### src/rtl/mem_bus_arbiter_if.sv
// Requester-side and memory-bus-side signals of the shared SRAM-style bus.
// The arbiter owns the memory bus (master view); the environment holds the
// requesters and the memory slave (slave view).
interface mem_bus_arbiter_if #(
    parameter int REQUESTERS = 2,
    parameter int ADDR_WIDTH = 32,
    parameter int DATA_WIDTH = 32
);
    logic [REQUESTERS-1:0]            req_valid;
    logic [REQUESTERS-1:0]            req_write;
    logic [2*REQUESTERS-1:0]          req_size;
    logic [ADDR_WIDTH*REQUESTERS-1:0] req_addr;
    logic [DATA_WIDTH*REQUESTERS-1:0] req_wdata;
    logic [REQUESTERS-1:0]            req_addr_ok;
    logic [REQUESTERS-1:0]            req_data_ok;
    logic [DATA_WIDTH-1:0]            req_rdata;

    logic                             bus_req;
    logic                             bus_write;
    logic [1:0]                       bus_size;
    logic [ADDR_WIDTH-1:0]            bus_addr;
    logic [DATA_WIDTH-1:0]            bus_wdata;
    logic                             bus_addr_ok;
    logic                             bus_data_ok;
    logic [DATA_WIDTH-1:0]            bus_rdata;

    modport master (
        input  req_valid, req_write, req_size, req_addr, req_wdata,
        output req_addr_ok, req_data_ok, req_rdata,
        output bus_req, bus_write, bus_size, bus_addr, bus_wdata,
        input  bus_addr_ok, bus_data_ok, bus_rdata
    );

    modport slave (
        output req_valid, req_write, req_size, req_addr, req_wdata,
        input  req_addr_ok, req_data_ok, req_rdata,
        input  bus_req, bus_write, bus_size, bus_addr, bus_wdata,
        output bus_addr_ok, bus_data_ok, bus_rdata
    );
endinterface

### src/rtl/mem_bus_arbiter.sv
// Shares one addr_ok/data_ok memory bus between REQUESTERS masters, one
// outstanding transaction at a time. The grant is held from the address
// phase through the data phase, with one IDLE cycle between transactions.
module mem_bus_arbiter #(
    parameter int REQUESTERS  = 2,
    parameter int ADDR_WIDTH  = 32,
    parameter int DATA_WIDTH  = 32,
    parameter int ROUND_ROBIN = 1,
    localparam int GW         = (REQUESTERS > 1) ? $clog2(REQUESTERS) : 1
) (
    input  logic                clock,
    input  logic                reset,
    mem_bus_arbiter_if.master   mb,
    output logic                busy,
    output logic [GW-1:0]       grant_id
);

    typedef enum logic [1:0] {
        IDLE = 2'd0,
        ADDR = 2'd1,
        DATA = 2'd2
    } state_t;

    state_t                 state;
    state_t                 state_nxt;
    logic [GW-1:0]          rr_ptr;
    logic [GW-1:0]          rr_nxt;
    logic [GW-1:0]          winner;
    logic                   any_valid;
    int unsigned            scan_idx;

    logic                   write_r;
    logic [1:0]             size_r;
    logic [ADDR_WIDTH-1:0]  addr_r;
    logic [DATA_WIDTH-1:0]  wdata_r;

    // Winner: first valid requester scanning upward from rr_ptr (round-robin)
    // or from index 0 (fixed priority), wrapping modulo REQUESTERS.
    always_comb begin
        winner    = '0;
        any_valid = 1'b0;
        scan_idx  = 0;
        for (int unsigned k = 0; k < 32'(REQUESTERS); k++) begin
            if (ROUND_ROBIN != 0) begin
                scan_idx = (k + 32'(rr_ptr)) % 32'(REQUESTERS);
            end else begin
                scan_idx = k;
            end
            if (!any_valid && mb.req_valid[GW'(scan_idx)]) begin
                any_valid = 1'b1;
                winner    = GW'(scan_idx);
            end
        end
        // Explicit wrap keeps non-power-of-two counts in range.
        rr_nxt = (winner == GW'(REQUESTERS - 1)) ? '0 : winner + 1'b1;
    end

    // State register.
    always_ff @(posedge clock or posedge reset) begin
        if (reset) begin
            state <= IDLE;
        end else begin
            state <= state_nxt;
        end
    end

    // Next state and per-phase handshake outputs toward bus and requesters.
    always_comb begin
        state_nxt      = state;
        busy           = 1'b1;
        mb.bus_req     = 1'b0;
        mb.req_addr_ok = '0;
        mb.req_data_ok = '0;
        case (state)
            IDLE: begin
                busy = 1'b0;
                if (any_valid) begin
                    state_nxt = ADDR;
                end
            end
            ADDR: begin
                mb.bus_req = 1'b1;
                if (mb.bus_addr_ok) begin
                    mb.req_addr_ok[grant_id] = 1'b1;
                    state_nxt                = DATA;
                end
            end
            DATA: begin
                if (mb.bus_data_ok) begin
                    mb.req_data_ok[grant_id] = 1'b1;
                    state_nxt                = IDLE;
                end
            end
            default: begin
                state_nxt = IDLE;
            end
        endcase
    end

    // Capture the winner's request fields and owner id when leaving IDLE;
    // the owner id returns to 0 as the data phase completes.
    always_ff @(posedge clock or posedge reset) begin
        if (reset) begin
            grant_id <= '0;
            rr_ptr   <= '0;
            write_r  <= 1'b0;
            size_r   <= '0;
            addr_r   <= '0;
            wdata_r  <= '0;
        end else if (state == IDLE && any_valid) begin
            grant_id <= winner;
            write_r  <= mb.req_write[winner];
            size_r   <= mb.req_size[2*winner +: 2];
            addr_r   <= mb.req_addr[ADDR_WIDTH*winner +: ADDR_WIDTH];
            wdata_r  <= mb.req_wdata[DATA_WIDTH*winner +: DATA_WIDTH];
            if (ROUND_ROBIN != 0) begin
                rr_ptr <= rr_nxt;
            end
        end else if (state == DATA && mb.bus_data_ok) begin
            grant_id <= '0;
        end
    end

    assign mb.bus_write = write_r;
    assign mb.bus_size  = size_r;
    assign mb.bus_addr  = addr_r;
    assign mb.bus_wdata = wdata_r;
    assign mb.req_rdata = mb.bus_rdata;

endmodule

### src/flat_wrapper.sv
// flat-port wrapper written by rule: the top's interface ports become plain ports
module mem_bus_arbiter_flat 
#(
    parameter int REQUESTERS  = 2,
    parameter int ADDR_WIDTH  = 32,
    parameter int DATA_WIDTH  = 32,
    parameter int ROUND_ROBIN = 1,
    localparam int GW         = (REQUESTERS > 1) ? $clog2(REQUESTERS) : 1
)
  (clock, reset, busy, grant_id, mb_req_valid, mb_req_write, mb_req_size, mb_req_addr, mb_req_wdata, mb_req_addr_ok, mb_req_data_ok, mb_req_rdata, mb_bus_req, mb_bus_write, mb_bus_size, mb_bus_addr, mb_bus_wdata, mb_bus_addr_ok, mb_bus_data_ok, mb_bus_rdata);
  mem_bus_arbiter_if #(.REQUESTERS(REQUESTERS), .ADDR_WIDTH(ADDR_WIDTH), .DATA_WIDTH(DATA_WIDTH)) mb_i ();
  input  logic clock;
  input  logic reset;
  output logic busy;
  output logic [GW-1:0] grant_id;
  input wire logic [$bits(mb_i.req_valid)-1:0] mb_req_valid;
  input wire logic [$bits(mb_i.req_write)-1:0] mb_req_write;
  input wire logic [$bits(mb_i.req_size)-1:0] mb_req_size;
  input wire logic [$bits(mb_i.req_addr)-1:0] mb_req_addr;
  input wire logic [$bits(mb_i.req_wdata)-1:0] mb_req_wdata;
  output wire logic [$bits(mb_i.req_addr_ok)-1:0] mb_req_addr_ok;
  output wire logic [$bits(mb_i.req_data_ok)-1:0] mb_req_data_ok;
  output wire logic [$bits(mb_i.req_rdata)-1:0] mb_req_rdata;
  output wire logic [$bits(mb_i.bus_req)-1:0] mb_bus_req;
  output wire logic [$bits(mb_i.bus_write)-1:0] mb_bus_write;
  output wire logic [$bits(mb_i.bus_size)-1:0] mb_bus_size;
  output wire logic [$bits(mb_i.bus_addr)-1:0] mb_bus_addr;
  output wire logic [$bits(mb_i.bus_wdata)-1:0] mb_bus_wdata;
  input wire logic [$bits(mb_i.bus_addr_ok)-1:0] mb_bus_addr_ok;
  input wire logic [$bits(mb_i.bus_data_ok)-1:0] mb_bus_data_ok;
  input wire logic [$bits(mb_i.bus_rdata)-1:0] mb_bus_rdata;
  assign mb_i.req_valid = mb_req_valid;
  assign mb_i.req_write = mb_req_write;
  assign mb_i.req_size = mb_req_size;
  assign mb_i.req_addr = mb_req_addr;
  assign mb_i.req_wdata = mb_req_wdata;
  assign mb_req_addr_ok = mb_i.req_addr_ok;
  assign mb_req_data_ok = mb_i.req_data_ok;
  assign mb_req_rdata = mb_i.req_rdata;
  assign mb_bus_req = mb_i.bus_req;
  assign mb_bus_write = mb_i.bus_write;
  assign mb_bus_size = mb_i.bus_size;
  assign mb_bus_addr = mb_i.bus_addr;
  assign mb_bus_wdata = mb_i.bus_wdata;
  assign mb_i.bus_addr_ok = mb_bus_addr_ok;
  assign mb_i.bus_data_ok = mb_bus_data_ok;
  assign mb_i.bus_rdata = mb_bus_rdata;
  mem_bus_arbiter #(.REQUESTERS(REQUESTERS), .ADDR_WIDTH(ADDR_WIDTH), .DATA_WIDTH(DATA_WIDTH), .ROUND_ROBIN(ROUND_ROBIN)) u_core (.clock(clock), .reset(reset), .mb(mb_i), .busy(busy), .grant_id(grant_id));
endmodule
### config.mk
export PLATFORM = asap7
export DESIGN_NAME = mem_bus_arbiter_flat
export DESIGN_NICKNAME = d
export VERILOG_FILES = /design/src/rtl/mem_bus_arbiter_if.sv /design/src/rtl/mem_bus_arbiter.sv /design/src/flat_wrapper.sv
export SDC_FILE = /design/constraint.sdc
export NUM_CORES = 1
export LEC_CHECK = 0
export BUFFER_PORTS_ARGS = -buffer_cell BUFx2_ASAP7_75t_R
export CAP_MARGIN = 5
export CORE_MARGIN = 1
export CORE_UTILIZATION = 48
export CORNER = BC
export DETAILED_ROUTE_END_ITERATION = 7
export PLACE_DENSITY = 0.86
export SLEW_MARGIN = 30
export SYNTH_ARGS = -nofsm -noshare
export SYNTH_HDL_FRONTEND = slang
export SYNTH_SLANG_ARGS = --single-unit
export TNS_END_PERCENT = 10
### constraint.sdc
# times in ps, capacitances in fF
create_clock -name clock -period 185 [get_ports clock]
set_input_delay 18.5 -clock clock [delete_from_list [all_inputs] [get_ports clock]]
set_output_delay 18.5 -clock clock [all_outputs]
set_load 2 [all_outputs]
Word level (Yosys, flattened, before mapping) --
Index checks and enable logic that the tools add are counted.
Word-level totals: output and inout bits 106, flip-flop bits (word level) 71, input bits 172
Operators by class: equality and inequality tests 5, muxes and demuxes 25, $add $sub $neg 2, order comparisons 5, reductions and logical operators 8, shift operators 3
Operators by type and width (count):
- 64-bit by 7-bit variable part select with 32-bit output | 2
- 1-bit 2-to-1 mux | 16
- 2-bit 2-to-1 mux | 7
- 1-bit by 2-bit < comparator with 1-bit output (second input constant) | 4
- 2-bit one-hot mux with 3 select lines | 1
- 1-bit logical AND | 4
- 2-bit inequality test (second input constant) | 2
- 4-bit by 3-bit variable part select with 2-bit output | 1
- 3-bit AND reduction | 1
- 2-bit by 1-bit equality test with 1-bit output (second input constant) | 1
- 2-bit equality test (second input constant) | 1
- 2-bit logical NOT | 1
- 2-bit by 1-bit inequality test with 1-bit output (second input constant) | 1
- 2-bit nonzero test | 1
- 1-bit adder (first input constant) | 1
- 1-bit adder (second input constant) | 1
- 1-bit demux with 1-bit select | 1
- 1-bit greater-or-equal comparator (second input constant) | 1
- 1-bit logical NOT | 1

Longest topological paths before layout --
Gate-level depths: netlist (run 1).
depth after elaboration 8, gate-level depth with buffers 6

Worst setup path before layout (run 1) --
OpenSTA, ideal clock, no wires.
kind flip-flop to flip-flop, from reg u_core.state[1], to reg u_core.addr_r[3], in the netlist u_core.mb.bus_addr[3], stages on the path, launching flop included 7, path slack 20.8 ps, setup time 15.4 ps, arrival time 148.8 ps, required time 169.6 ps, clock period less this slack 164.2 ps, path through DFFASRHQNx1 OA211x2 BUFx6f BUFx12f BUFx12f OA21x2 AOI22x1
On the way: word-level cells in the longest chain between the ends 2
Ends and longest elaborated chain:
- start: declaration | RTL line mem_bus_arbiter.sv:24 | state_t state;
- start signal: assignment | RTL line mem_bus_arbiter.sv:63 | state <= state_nxt;
- 2-bit logical NOT | RTL line mem_bus_arbiter.sv:110 | end else if (state == IDLE && any_valid) begin
- 1-bit logical AND | RTL line mem_bus_arbiter.sv:110
- end signal: assignment | RTL line mem_bus_arbiter.sv:114 | addr_r <= mb.req_addr[ADDR_WIDTH*winner +: ADDR_WIDTH];
- end: declaration | RTL line mem_bus_arbiter.sv:34 | logic [ADDR_WIDTH-1:0] addr_r;
Every way passes these cells. A chain may end at the register's enable or synchronous reset.

Worst setup path after layout (run 1) --
from reg u_core.state[0], to reg u_core.size_r[0], in the netlist u_core.mb.bus_size[0]
On the way: word-level cells in the longest chain between the ends 2
Ends and longest elaborated chain:
- 2-bit logical NOT | RTL line mem_bus_arbiter.sv:110
- 1-bit logical AND | RTL line mem_bus_arbiter.sv:110
- end signal: assignment | RTL line mem_bus_arbiter.sv:113 | size_r <= mb.req_size[2*winner +: 2];
- end: declaration | RTL line mem_bus_arbiter.sv:33 | logic [1:0] size_r;
Every way passes these cells.

==> key figures, run 1 <==
Critical path
  • WS Path Type: reg -> reg
  • Startpoint types: flop
  • CP Capture Type: flop
  • Largest fanout on the critical path: 17
  • Required time of the critical path: between 200 and 250 ps
  • Critical Path AT: 220 ps

Pwr
  • Register share of total power: 30.7%
  • Power Density: 42,500 nW/um2
  • Sw Share: 38.5%
  • Pleak: 51.4 nW
  • Clock network fraction of total power: 9.2%
  • Sw power: 1.63 mW
  • Internal: 2.61 mW
  • VDD IR max: 11.8 mV
  • Combinational share of power: 60.0%

Place
  • Hpwl dp: 1.20 mm
  • Placed insts: 889
  • Buffers on Ports: 213
  • Gpl congestion: about 0.56

Finish
  • Leading cell type in the layout, fill and taps excluded: BUFx2
  • N_diodes: 0
  • Fin nets: 1,122
  • Fin cells: between 1,000 and 1,500
  • Share of layout cells above drive strength 1: 48.4%
  • Most frequent cells in the layout: BUFx2, INVx1, DFFASRHQNx1, TIEHIx1
  • Layout area overhead: 43.1%

Route
  • Iter 0 DRT Violations: 120
  • Vias per std cell: 6.17
  • Total number of vias: 6,437
  • DRT M2 WL: approximately 530 um
  • DRC Markers: 0
  • M3 Wirelength: 906 um
  • M4 routed WL: 268 um
  • Final WL: 1.86 mm
  • Routed len/inst: 1.79 um
  • Post-DRT Antenna Nets: 0
  • DR pass1 iterations: 3

Die
  • Core Box Area: 142 um2
  • Number of cell rows: 44
  • DIE AREA: 197 um2
  • Starting Density: 48.9%
  • Num ports: 278
  • Die height: 14.0 um
  • Chip width: 14.0 um

Clock network
  • CTS Root Cell: BUFx4
  • CTS tree: built
  • CTS Buf Count: 9
  • TritonCTS Sinks: 71
  • CTS H-tree lvls: 3
  • CTS max path bufs: 2
  • Clock latency on the worst-skew pair: 46 ps
  • Worst-path clk slew: 16 ps

Flow run
  • Number of max-cap violations: 0

STA
  • Final Cycle Share: 101%
  • FMAX: between 5000 and 6000 MHz
  • Worst Tran Pin Value: 122 ps
  • Hold Slack: between 0.5 and 0.6 ps
  • Slew headroom: 62.0%
  • Hold Fails Final Rpt: 0
  • Final Critical Period: about 190 ps
  • Final worst slack: -1.32 ps
  • RSZ-0062 raised after global routing: yes
  • Skew final: 2.14 ps
  • Setup violators final: 3
  • Max Slew Vio Count: 0

Logic synthesis
  • Synth area leaders: DFFASRHQNx1, AOI22x1, OA21x2
  • Synth area leader: DFFASRHQNx1
  • Syn avg cell area: approximately 0.12 um2
  • Area of the mapped netlist: 69.7 um2
  • Synth Instances: 576
  • Cell variety after synth: 20
  • Yosys reg bits: 71
  • Synth Warn #: 1
  • Sequential area share after synthesis: between 30% and 40%
  • Synth top area share: slightly below 40%

Global routing
  • Gr ovfl total: 0
  • Vias in the first global route: 6,312
  • First-pass GRT wire length: 2.84 mm
  • Total GRT Usage: between 10% and 20%
  • Largest net degree at the start of global routing: 72

Run status
  • Status: finished, violations left
  • Failing checks: setup timing

Hold path
  • Hold WC Path Type: in -> reg
-- layer usage --
| metal | vias to the layer above | share of wire (%) | track usage [%] |
|---|---|---|---|
| M2 | 3235 | 29 | 21.3 |
| M5 | 14 | 8.2 | 6.12 |
| M6 | 0 | 0.16 | 0.328 |
| M3 | 528 | 49 | 23.1 |
| M7 | - | 0 | 0 |
| M4 | 191 | 14 | 4.25 |
| M1 | 2469 | - | - |
-- cell usage after synthesis --
library cell / instances
INVx1: 141
OR2x2: 1
OA21x2: 67
BUFx3: 3
AO21x1: 68
AO32x1: 1
AOI22x1: 68
OAI21x1: 1
AND3x1: 2
AND2x2: 5
NAND2x1: 68
OA211x2: 1
OR3x1: 1
BUFx2: 68
TIEHIx1: 1
BUFx6f: 3
BUFx12f: 3
AND2x4: 1
NOR2x1: 2
DFFASRHQNx1: 71
-- cell families (layout without fill, tap and decap cells) --
logic type	after synthesis	after routing	share of synthesized area (%)
flops	71	71	38.6
buf+inv	218	527	18.1
other cells	1	71	0.0628
compound gates	206	206	33.1
simple gates	80	80	10.1
-- power groups by stage --
stage,combinational [mW],sequential (mW),clock [mW]
6_report,2.55,1.30,0.392
5_1_grt,2.66,1.32,0.412
4_1_cts,2.44,1.30,0.394
3_5_place_dp,2.09,1.31,0
3_3_place_gp,2.07,1.31,0
2_1_floorplan,1.61,1.29,0
-- sequential cells by signal, summed over array words and instances (netlist names) --
register and count:
u_core.mb.bus_addr 32, u_core.state 2, u_core.rr_ptr 1, u_core.mb.bus_wdata 32
u_core.mb.bus_size 2, u_core.grant_id 1, u_core.mb.bus_write 1
-- worst max-delay path, cell delays in order, from the launching register on --
cell and delay, ps:
DFFASRHQNx1 46, BUFx3 17, AND2x4 16, OAI21x1 17, BUFx3 20, BUFx24 20
AOI22x1 14, BUFx2 15
-- cell type report --
class,instances,area (um2)
Clock buffer,16,1.63
Fill cell,656,42.7
Inverter,141,6.18
Multi-Input combinational cell,286,30.1
Sequential cell,71,26.9
Tap cell,88,2.57
Tie cell,71,3.11
Timing Repair Buffer,370,29.2
-- final timing paths --
kind                                         startpoint                 endpoint  cells past startpoint  slack [ps]
min in group asynchronous                         reset  u_core.mb.bus_wdata[15]                      4           4
worst min register to register  u_core.mb.bus_wdata[17]  u_core.mb.bus_wdata[17]                      1          39
worst min-delay path                    mb_req_addr[60]   u_core.mb.bus_addr[28]                      4         0.6
worst max register to register          u_core.state[0]    u_core.mb.bus_size[0]                      7          -1
worst max-delay path                    u_core.state[0]    u_core.mb.bus_size[0]                      7          -1
max in group asynchronous                         reset   u_core.mb.bus_addr[12]                      4         140
-- metrics by stage --
stage / power [mW] / setup TNS (ps) / setup WS [ps] / instance area, um2 / utilization (%)
3_3_place_gp: 3.38 / 0 / 27.4 / 87.3 / 61.3
2_1_floorplan: 2.90 / 0 / 20.8 / 72.7 / -
3_5_place_dp: 3.40 / 0 / 25.9 / 87.3 / 61.3
6_report: 4.24 / -2.48 / -1.32 / 99.7 / 70.0
4_1_cts: 4.14 / 0 / 4.02 / 98.1 / 68.8
5_1_grt: 4.39 / -64.4 / -6.94 / 99.7 / 70.0
-- what timing repair did --
item	in CTS	in global routing
hold endpoints to repair	97	10
endpoints found under the setup margin	4	47
pin swaps	1	9
hold buffers	125	10
cloned	0	2
setup buffers	1	5
gates resized for setup	0	6
Power figures use the tool's default switching activity.
==> run 2, diff against run 1 <==
--- a/config.mk
+++ b/config.mk
@@ -7,8 +7,10 @@
 export LEC_CHECK = 0
 export BUFFER_PORTS_ARGS = -buffer_cell BUFx2_ASAP7_75t_R
 export CAP_MARGIN = 5
+export CELL_PAD_IN_SITES_DETAIL_PLACEMENT = 0
+export CELL_PAD_IN_SITES_GLOBAL_PLACEMENT = 1
 export CORE_MARGIN = 1
-export CORE_UTILIZATION = 48
+export CORE_UTILIZATION = 35
 export CORNER = BC
 export DETAILED_ROUTE_END_ITERATION = 7
 export PLACE_DENSITY = 0.86
==> run 2 against run 1 <==
The run still ends with setup timing unresolved. Flip-flop and latch count unchanged. Critical path depth is 3 lower. Combinational power fell by 7%. Wire length increased by 0.86%. Sequential power about the same. Total power decreased by 3.6%. Global-route usage decreased by 2.3 points.
==> key figures, run 2 (same netlist as run 1, synthesis figures left out) <==
STA
  • Max Slew Vio Count: 0 (unchanged)
  • Slew headroom: 71.2% (+9.3 points)
  • RSZ-0062 raised after global routing: yes
  • Final worst slack: -2.69 ps (-1.37 ps)
  • Final setup TNS: -4.22 ps (-1.74 ps)
  • Skew final: 2.76 ps (+0.622 ps)
  • Worst Tran Pin Value: 92.1 ps (-29.6 ps)
  • Final Cycle Share: 101% (+0.74 points)
  • FMAX: 5330 MHz (-0.73%)
  • Setup violators final: 4 (+1)
  • Final Critical Period: 188 ps (+1.37 ps)
  • Hold Fails Final Rpt: 0 (unchanged)

Clock network
  • TritonCTS Sinks: 71 (unchanged)
  • CTS Buf Count: 9 (unchanged)
  • Clock latency on the worst-skew pair: 47 ps (about the same)
  • CTS tree: built
  • Worst-path clk slew: 19 ps (+3 ps)
  • CTS max path bufs: 2 (unchanged)
  • Postcts setup bufs: 0 (-1)
  • CTS Root Cell: BUFx4
  • CTS H-tree lvls: 3 (unchanged)

Hold path
  • Hold-critical path endpoint: u_core.mb.bus_addr[23]
  • Hold WC Path Type: in -> reg
  • WHS Path Cells: 5 (+1)
  • Hold Startpoint: mb_req_addr[23]

Finish
  • Multi-input combinational cell area: 30.2 um2 (+0.19%)
  • Most frequent cells in the layout: BUFx2, INVx1, DFFASRHQNx1, TIEHIx1
  • Layout area overhead: 42.3%
  • N_diodes: 0 (unchanged)
  • Final std cell area, no fill: 99.1 um2 (-0.60%)
  • Fin nets: 1,118 (-0.36%)
  • Reg area: 26.9 um2 (unchanged)
  • Number of fill cells in the layout: 1,061 (+62%)
  • Leading cell type in the layout, fill and taps excluded: BUFx2
  • Share of layout cells above drive strength 1: 48.2% (-0.22 points)

Critical path
  • Ordered cell list for the critical path: INVx1, AND3x1, AND2x2, BUFx3
  • Crit-path slowest cell: DFFASRHQNx1
  • WS Path Type: reg -> out
  • Crit-path max cell delay: 51 ps (+5 ps)
  • FF-to-FF path depth: 5 (-2)
  • Reg-to-Reg Start: u_core.state[1]
  • RR Endpoint: u_core.mb.bus_wdata[5]
  • Startpoint types: flop
  • CP Capture Type: output port
  • Required time of the critical path: 167 ps (-52 ps)
  • Largest fanout on the critical path: 4 (-13)
  • R2R Setup Slk: 2 ps (+3 ps)
  • Critical Path AT: 169 ps (-50 ps)

Die
  • DIE AREA: 260 um2 (+31%)
  • Core Box Area: 193 um2 (+36%)
  • Starting Density: 36.0% (-13 points)
  • Chip width: 16.1 um (+15%)
  • Number of cell rows: 51 (+16%)
  • Num ports: 278 (unchanged)
  • Die height: 16.1 um (+15%)

Route
  • DR pass1 iterations: 3 (unchanged)
  • Final WL: 1.88 mm (+0.86%)
  • DRC Markers: 0 (unchanged)
  • Post-DRT Antenna Nets: 0 (unchanged)
  • Iter 0 DRT Violations: 103 (-14%)
  • Total number of vias: 6,318 (-1.8%)
  • Vias per std cell: 6.00 (-2.8%)
  • Routed len/inst: 1.79 um (about the same)

Pwr
  • Sw Share: 39.6% (+1.1 points)
  • Clock network fraction of total power: 10.3% (+1.1 points)
  • VDD IR max: 8.25 mV (-30%)
  • Sw power: 1.62 mW (-0.77%)
  • Combinational share of power: 57.7% (-2.3 points)
  • Power Density: 41,300 nW/um2 (-3.0%)
  • Pleak: 50.0 nW (-2.7%)
  • Internal: 2.47 mW (-5.3%)
  • Register share of total power: 32.0% (+1.3 points)

Place
  • Buffers on Ports: 213 (unchanged)
  • Post-DP Area: 87.0 um2 (-0.37%)
  • Hpwl dp: 1.30 mm (+8.5%)
  • Gpl congestion: 0.558 (+0.47%)

Global routing
  • Largest net degree at the start of global routing: 58 (-19%)
  • First-pass GRT wire length: 2.97 mm (+4.6%)
  • Gr ovfl total: 0 (unchanged)
  • Vias in the first global route: 6,152 (-2.5%)
  • Total GRT Usage: 8.86% (-2.3 points)

Run status
  • Status: finished, violations left
  • Failing checks: setup timing

Flow run
  • Number of max-cap violations: 0 (unchanged)
## run 2: changes by cell type in the layout (fill, tap and decap cells not counted), sizes merged
cell	change
BUF	-8
INV	+4
## run 2: area by class of cell
class / instances / area share [%]
sequential: 71 / 27.1
tie: 71 / 3.13
timing repair buffer: 366 / 28.3
clock buffer: 12 / 1.41
inverter: 141 / 6.24
clock inverter: 4 / 0.338
multi-input combinational: 286 / 30.4
tap: 102 / 3.00
## run 2: worst max-delay path by stage
stage | from | cells past startpoint | endpoint
after floorplan | u_core.state[1] | 6 | u_core.mb.bus_addr[3]
after global placement | u_core.state[1] | 4 | u_core.mb.bus_addr[20]
after detailed placement | u_core.state[1] | 4 | u_core.mb.bus_addr[20]
after CTS | u_core.state[0] | 4 | mb_req_addr_ok[0]
after global routing | u_core.state[0] | 4 | mb_req_addr_ok[0]
final | u_core.state[0] | 4 | mb_req_addr_ok[0]
## run 2: critical path: cells and delay by family, from the launching register on
kind / cells / cell delay (ps)
buffers and inverters: 2 / 28
DFF: 1 / 51
and+or+nand+nor: 2 / 42
## run 2: what timing repair did
item,in CTS,in global routing
hold endpoints to repair,92,0
hold buffers,139,0
pin swaps,2,5
setup endpoints to repair,4,39
gates resized for setup,3,8
## run 2: layer usage
metal / track usage (%) / up-vias / wire, um
M7: 0 / - / 0
M6: 0.242 / 0 / 2
M5: 3.91 / 22 / 123
M4: 3.91 / 158 / 236
M3: 16.8 / 401 / 843
M2: 19.0 / 3276 / 673
M1: - / 2461 / -
## run 2: per-stage QoR
stage	instances	hold slack, ps	power, mW	setup slack (ps)	util (%)
2_1_floorplan	646	25.3	2.90	20.8	-
3_3_place_gp	898	37.0	3.37	16.7	45.0
3_5_place_dp	898	37.0	3.38	14.9	45.0
4_1_cts	1053	1.03	4.08	-4.69	51.2
5_1_grt	1053	0.530	4.25	-10.5	51.3
6_report	1053	2.30	4.09	-2.69	51.3
## run 2: power by group through the flow
stage,logic [mW],registers (mW),clock network [mW]
floorplan,1.61,1.29,0
global placement,2.05,1.32,0
detailed placement,2.06,1.32,0
CTS,2.35,1.31,0.428
global route,2.48,1.33,0.444
finish,2.36,1.31,0.421
==> run 3, diff against run 2 <==
--- a/config.mk
+++ b/config.mk
@@ -14,6 +14,7 @@
 export CORNER = BC
 export DETAILED_ROUTE_END_ITERATION = 7
 export PLACE_DENSITY = 0.86
+export REMOVE_ABC_BUFFERS = 1
 export SLEW_MARGIN = 30
 export SYNTH_ARGS = -nofsm -noshare
 export SYNTH_HDL_FRONTEND = slang
==> run 3 against run 2 <==
The run still ends with setup timing unresolved. Global-route usage up 0.27 points. Sequential share of layout area down 0.17 points. Utilization up 0.33 points. Fmax down 0.64%. Critical path depth up 1. Clock power up 2%. Largest power group unchanged.
==> key figures, run 3 (same netlist as run 1, synthesis figures left out) <==
Die
  • Die height: 16.1 um (unchanged)
  • Starting Density: 36.0% (unchanged)
  • Number of cell rows: 51 (unchanged)
  • DIE AREA: 260 um2 (unchanged)
  • Core Box Area: 193 um2 (unchanged)
  • Chip width: 16.1 um (unchanged)
  • Num ports: 278 (unchanged)

Global routing
  • Largest net degree at the start of global routing: 42 (-28%)
  • Total GRT Usage: 9.13% (+0.27 points)
  • First-pass GRT wire length: 3.03 mm (+2.1%)
  • Vias in the first global route: 6,149 (-0.049%)
  • Gr ovfl total: 0 (unchanged)

STA
  • Hold Fails Final Rpt: 0 (unchanged)
  • Final Cycle Share: 102% (+0.65 points)
  • RSZ-0062 raised after global routing: yes
  • Final Critical Period: 189 ps (+1.21 ps)
  • Setup violators final: 21 (+17)
  • Max Slew Vio Count: 0 (unchanged)
  • Slew headroom: 73.5% (+2.2 points)
  • Skew final: 3.13 ps (+0.368 ps)
  • Worst Tran Pin Value: 85.0 ps (-7.19 ps)
  • Final worst slack: -3.90 ps (-1.21 ps)
  • FMAX: 5290 MHz (-0.64%)

Finish
  • N_diodes: 0 (unchanged)
  • Layout area overhead: 43.2%
  • Share of layout cells above drive strength 1: 48.5% (+0.38 points)
  • Number of fill cells in the layout: 1,098 (+3.5%)
  • Fin nets: 1,125 (+0.63%)
  • Final std cell area, no fill: 99.8 um2 (+0.65%)
  • Final core occ: 51.6% (+0.33 points)
  • Most frequent cells in the layout: BUFx2, INVx1, DFFASRHQNx1, TIEHIx1
  • Leading cell type in the layout, fill and taps excluded: BUFx2
  • Fin cells: 1,060 (+0.66%)

Route
  • M3 Wirelength: 828 um (-1.8%)
  • Post-DRT Antenna Nets: 0 (unchanged)
  • DRC Markers: 0 (unchanged)
  • Routed len/inst: 1.83 um (+2.3%)
  • M4 routed WL: 272 um (+15%)
  • Total number of vias: 6,178 (-2.2%)
  • DR pass1 iterations: 3 (unchanged)
  • Vias per std cell: 5.83 (-2.9%)
  • DRT M2 WL: 645 um (-4.2%)
  • Final WL: 1.94 mm (+3.0%)
  • Iter 0 DRT Violations: 108 (+4.9%)

Pwr
  • Internal: 2.51 mW (+1.4%)
  • Power Density: 41,200 nW/um2 (-0.10%)
  • Total power: 4.12 mW (+0.54%)
  • Sw power: 1.61 mW (-0.76%)
  • Register share of total power: 31.6% (-0.4 points)
  • VDD IR max: 12.3 mV (+49%)
  • Sw Share: 39.1% (-0.52 points)
  • Combinational share of power: 58.0% (+0.3 points)
  • Clock network fraction of total power: 10.4% (about the same)
  • Pleak: 50.5 nW (+1.0%)

Place
  • Gpl congestion: 0.545 (-2.2%)
  • Dpl ws: 24.2 ps (+9.34 ps)
  • Buffers on Ports: 213 (unchanged)
  • Hpwl dp: 1.45 mm (+11%)
  • Placed insts: 906 (+0.89%)
  • Post-DP Area: 87.6 um2 (+0.74%)

Clock network
  • CTS max path bufs: 2 (unchanged)
  • Postcts setup bufs: 0 (unchanged)
  • CTS tree: built
  • TritonCTS Sinks: 71 (unchanged)
  • Worst-path clk slew: 18 ps (about the same)
  • CTS Root Cell: BUFx4
  • CTS Buf Count: 9 (unchanged)
  • Clock latency on the worst-skew pair: 47 ps (about the same)
  • CTS H-tree lvls: 3 (unchanged)

Critical path
  • WS Path Type: reg -> reg
  • Required time of the critical path: 220 ps (+53 ps)
  • Largest fanout on the critical path: 21 (+17)
  • R2R Setup Slk: -4 ps (-5 ps)
  • Critical Path AT: 224 ps (+55 ps)
  • Startpoint types: flop
  • FF-to-FF path depth: 5 (unchanged)
  • Reg-to-Reg Start: u_core.state[0]
  • RR Endpoint: u_core.mb.bus_wdata[20]
  • CP Capture Type: flop

Hold path
  • Hold WC Path Type: in -> reg
  • Hold-critical path endpoint: u_core.mb.bus_addr[24]
  • Hold Startpoint: mb_req_addr[24]
  • WHS Path Cells: 5 (unchanged)

Flow run
  • Number of max-cap violations: 0 (unchanged)

Run status
  • Status: finished, violations left
  • Failing checks: setup timing
run 3: changes by cell type in the layout (fill, tap and decap cells not counted), sizes merged:
cell  before  now
BUF      378  385
run 3: worst max-delay path: stages (launching register included):
cell and delay (ps):
DFFASRHQNx1 51, OA211x2 48, BUFx6f 24, OA21x2 19, AOI22x1 10, BUFx2 16
run 3: how the worst max path moves through the flow:
stage	from	endpoint	slack, ps	cells after the start
after floorplan	u_core.state[1]	u_core.grant_id	-143	3
after global routing	u_core.state[0]	mb_req_addr_ok[1]	-9	4
after detailed placement	u_core.rr_ptr	u_core.mb.bus_addr[16]	24	4
after global placement	u_core.rr_ptr	u_core.mb.bus_size[1]	24	4
final	u_core.state[0]	u_core.mb.bus_wdata[20]	-4	5
after CTS	u_core.state[0]	mb_req_addr_ok[1]	-4	4
run 3: metrics by stage:
stage	hold slack (ps)	setup TNS (ps)
2_1_floorplan	25.3	-9252
3_3_place_gp	37.1	0
3_5_place_dp	37.1	0
4_1_cts	1.23	-13.8
5_1_grt	0.886	-143
6_report	3.46	-37.1
run 3: area by class of cell:
cell class,instances,area [um2],area share [%]
tie,71,3.11,3.11
sequential,71,26.9,27.0
timing repair buffer,373,28.7,28.7
clock buffer,12,1.50,1.50
multi-input combinational,286,30.1,30.2
clock inverter,4,0.321,0.321
tap,102,2.97,2.98
inverter,141,6.18,6.20
run 3: repair_timing:
| action | 4_1_cts | 5_1_grt |
|---|---|---|
| endpoints found under the hold margin | 91 | 0 |
| gates cloned | 0 | 0 |
| endpoints found under the setup margin | 4 | 43 |
| gates resized for setup | 3 | 16 |
| hold buffers | 139 | 0 |
| pin swaps | 1 | 4 |
run 3: layer usage:
metal	vias up	GRT usage (%)
M2	3094	18.6
M5	42	3.91
M6	2	2.03
M1	2475	-
M7	-	0
M3	403	16.5
M4	162	5.05
run 3: power groups by stage:
stage	logic (mW)	clock network [mW]	registers (mW)
finish	2.38	0.430	1.30
global route	2.50	0.455	1.32
CTS	2.35	0.439	1.30
detailed placement	2.08	0	1.32
global placement	2.07	0	1.31
floorplan	1.55	0	1.29
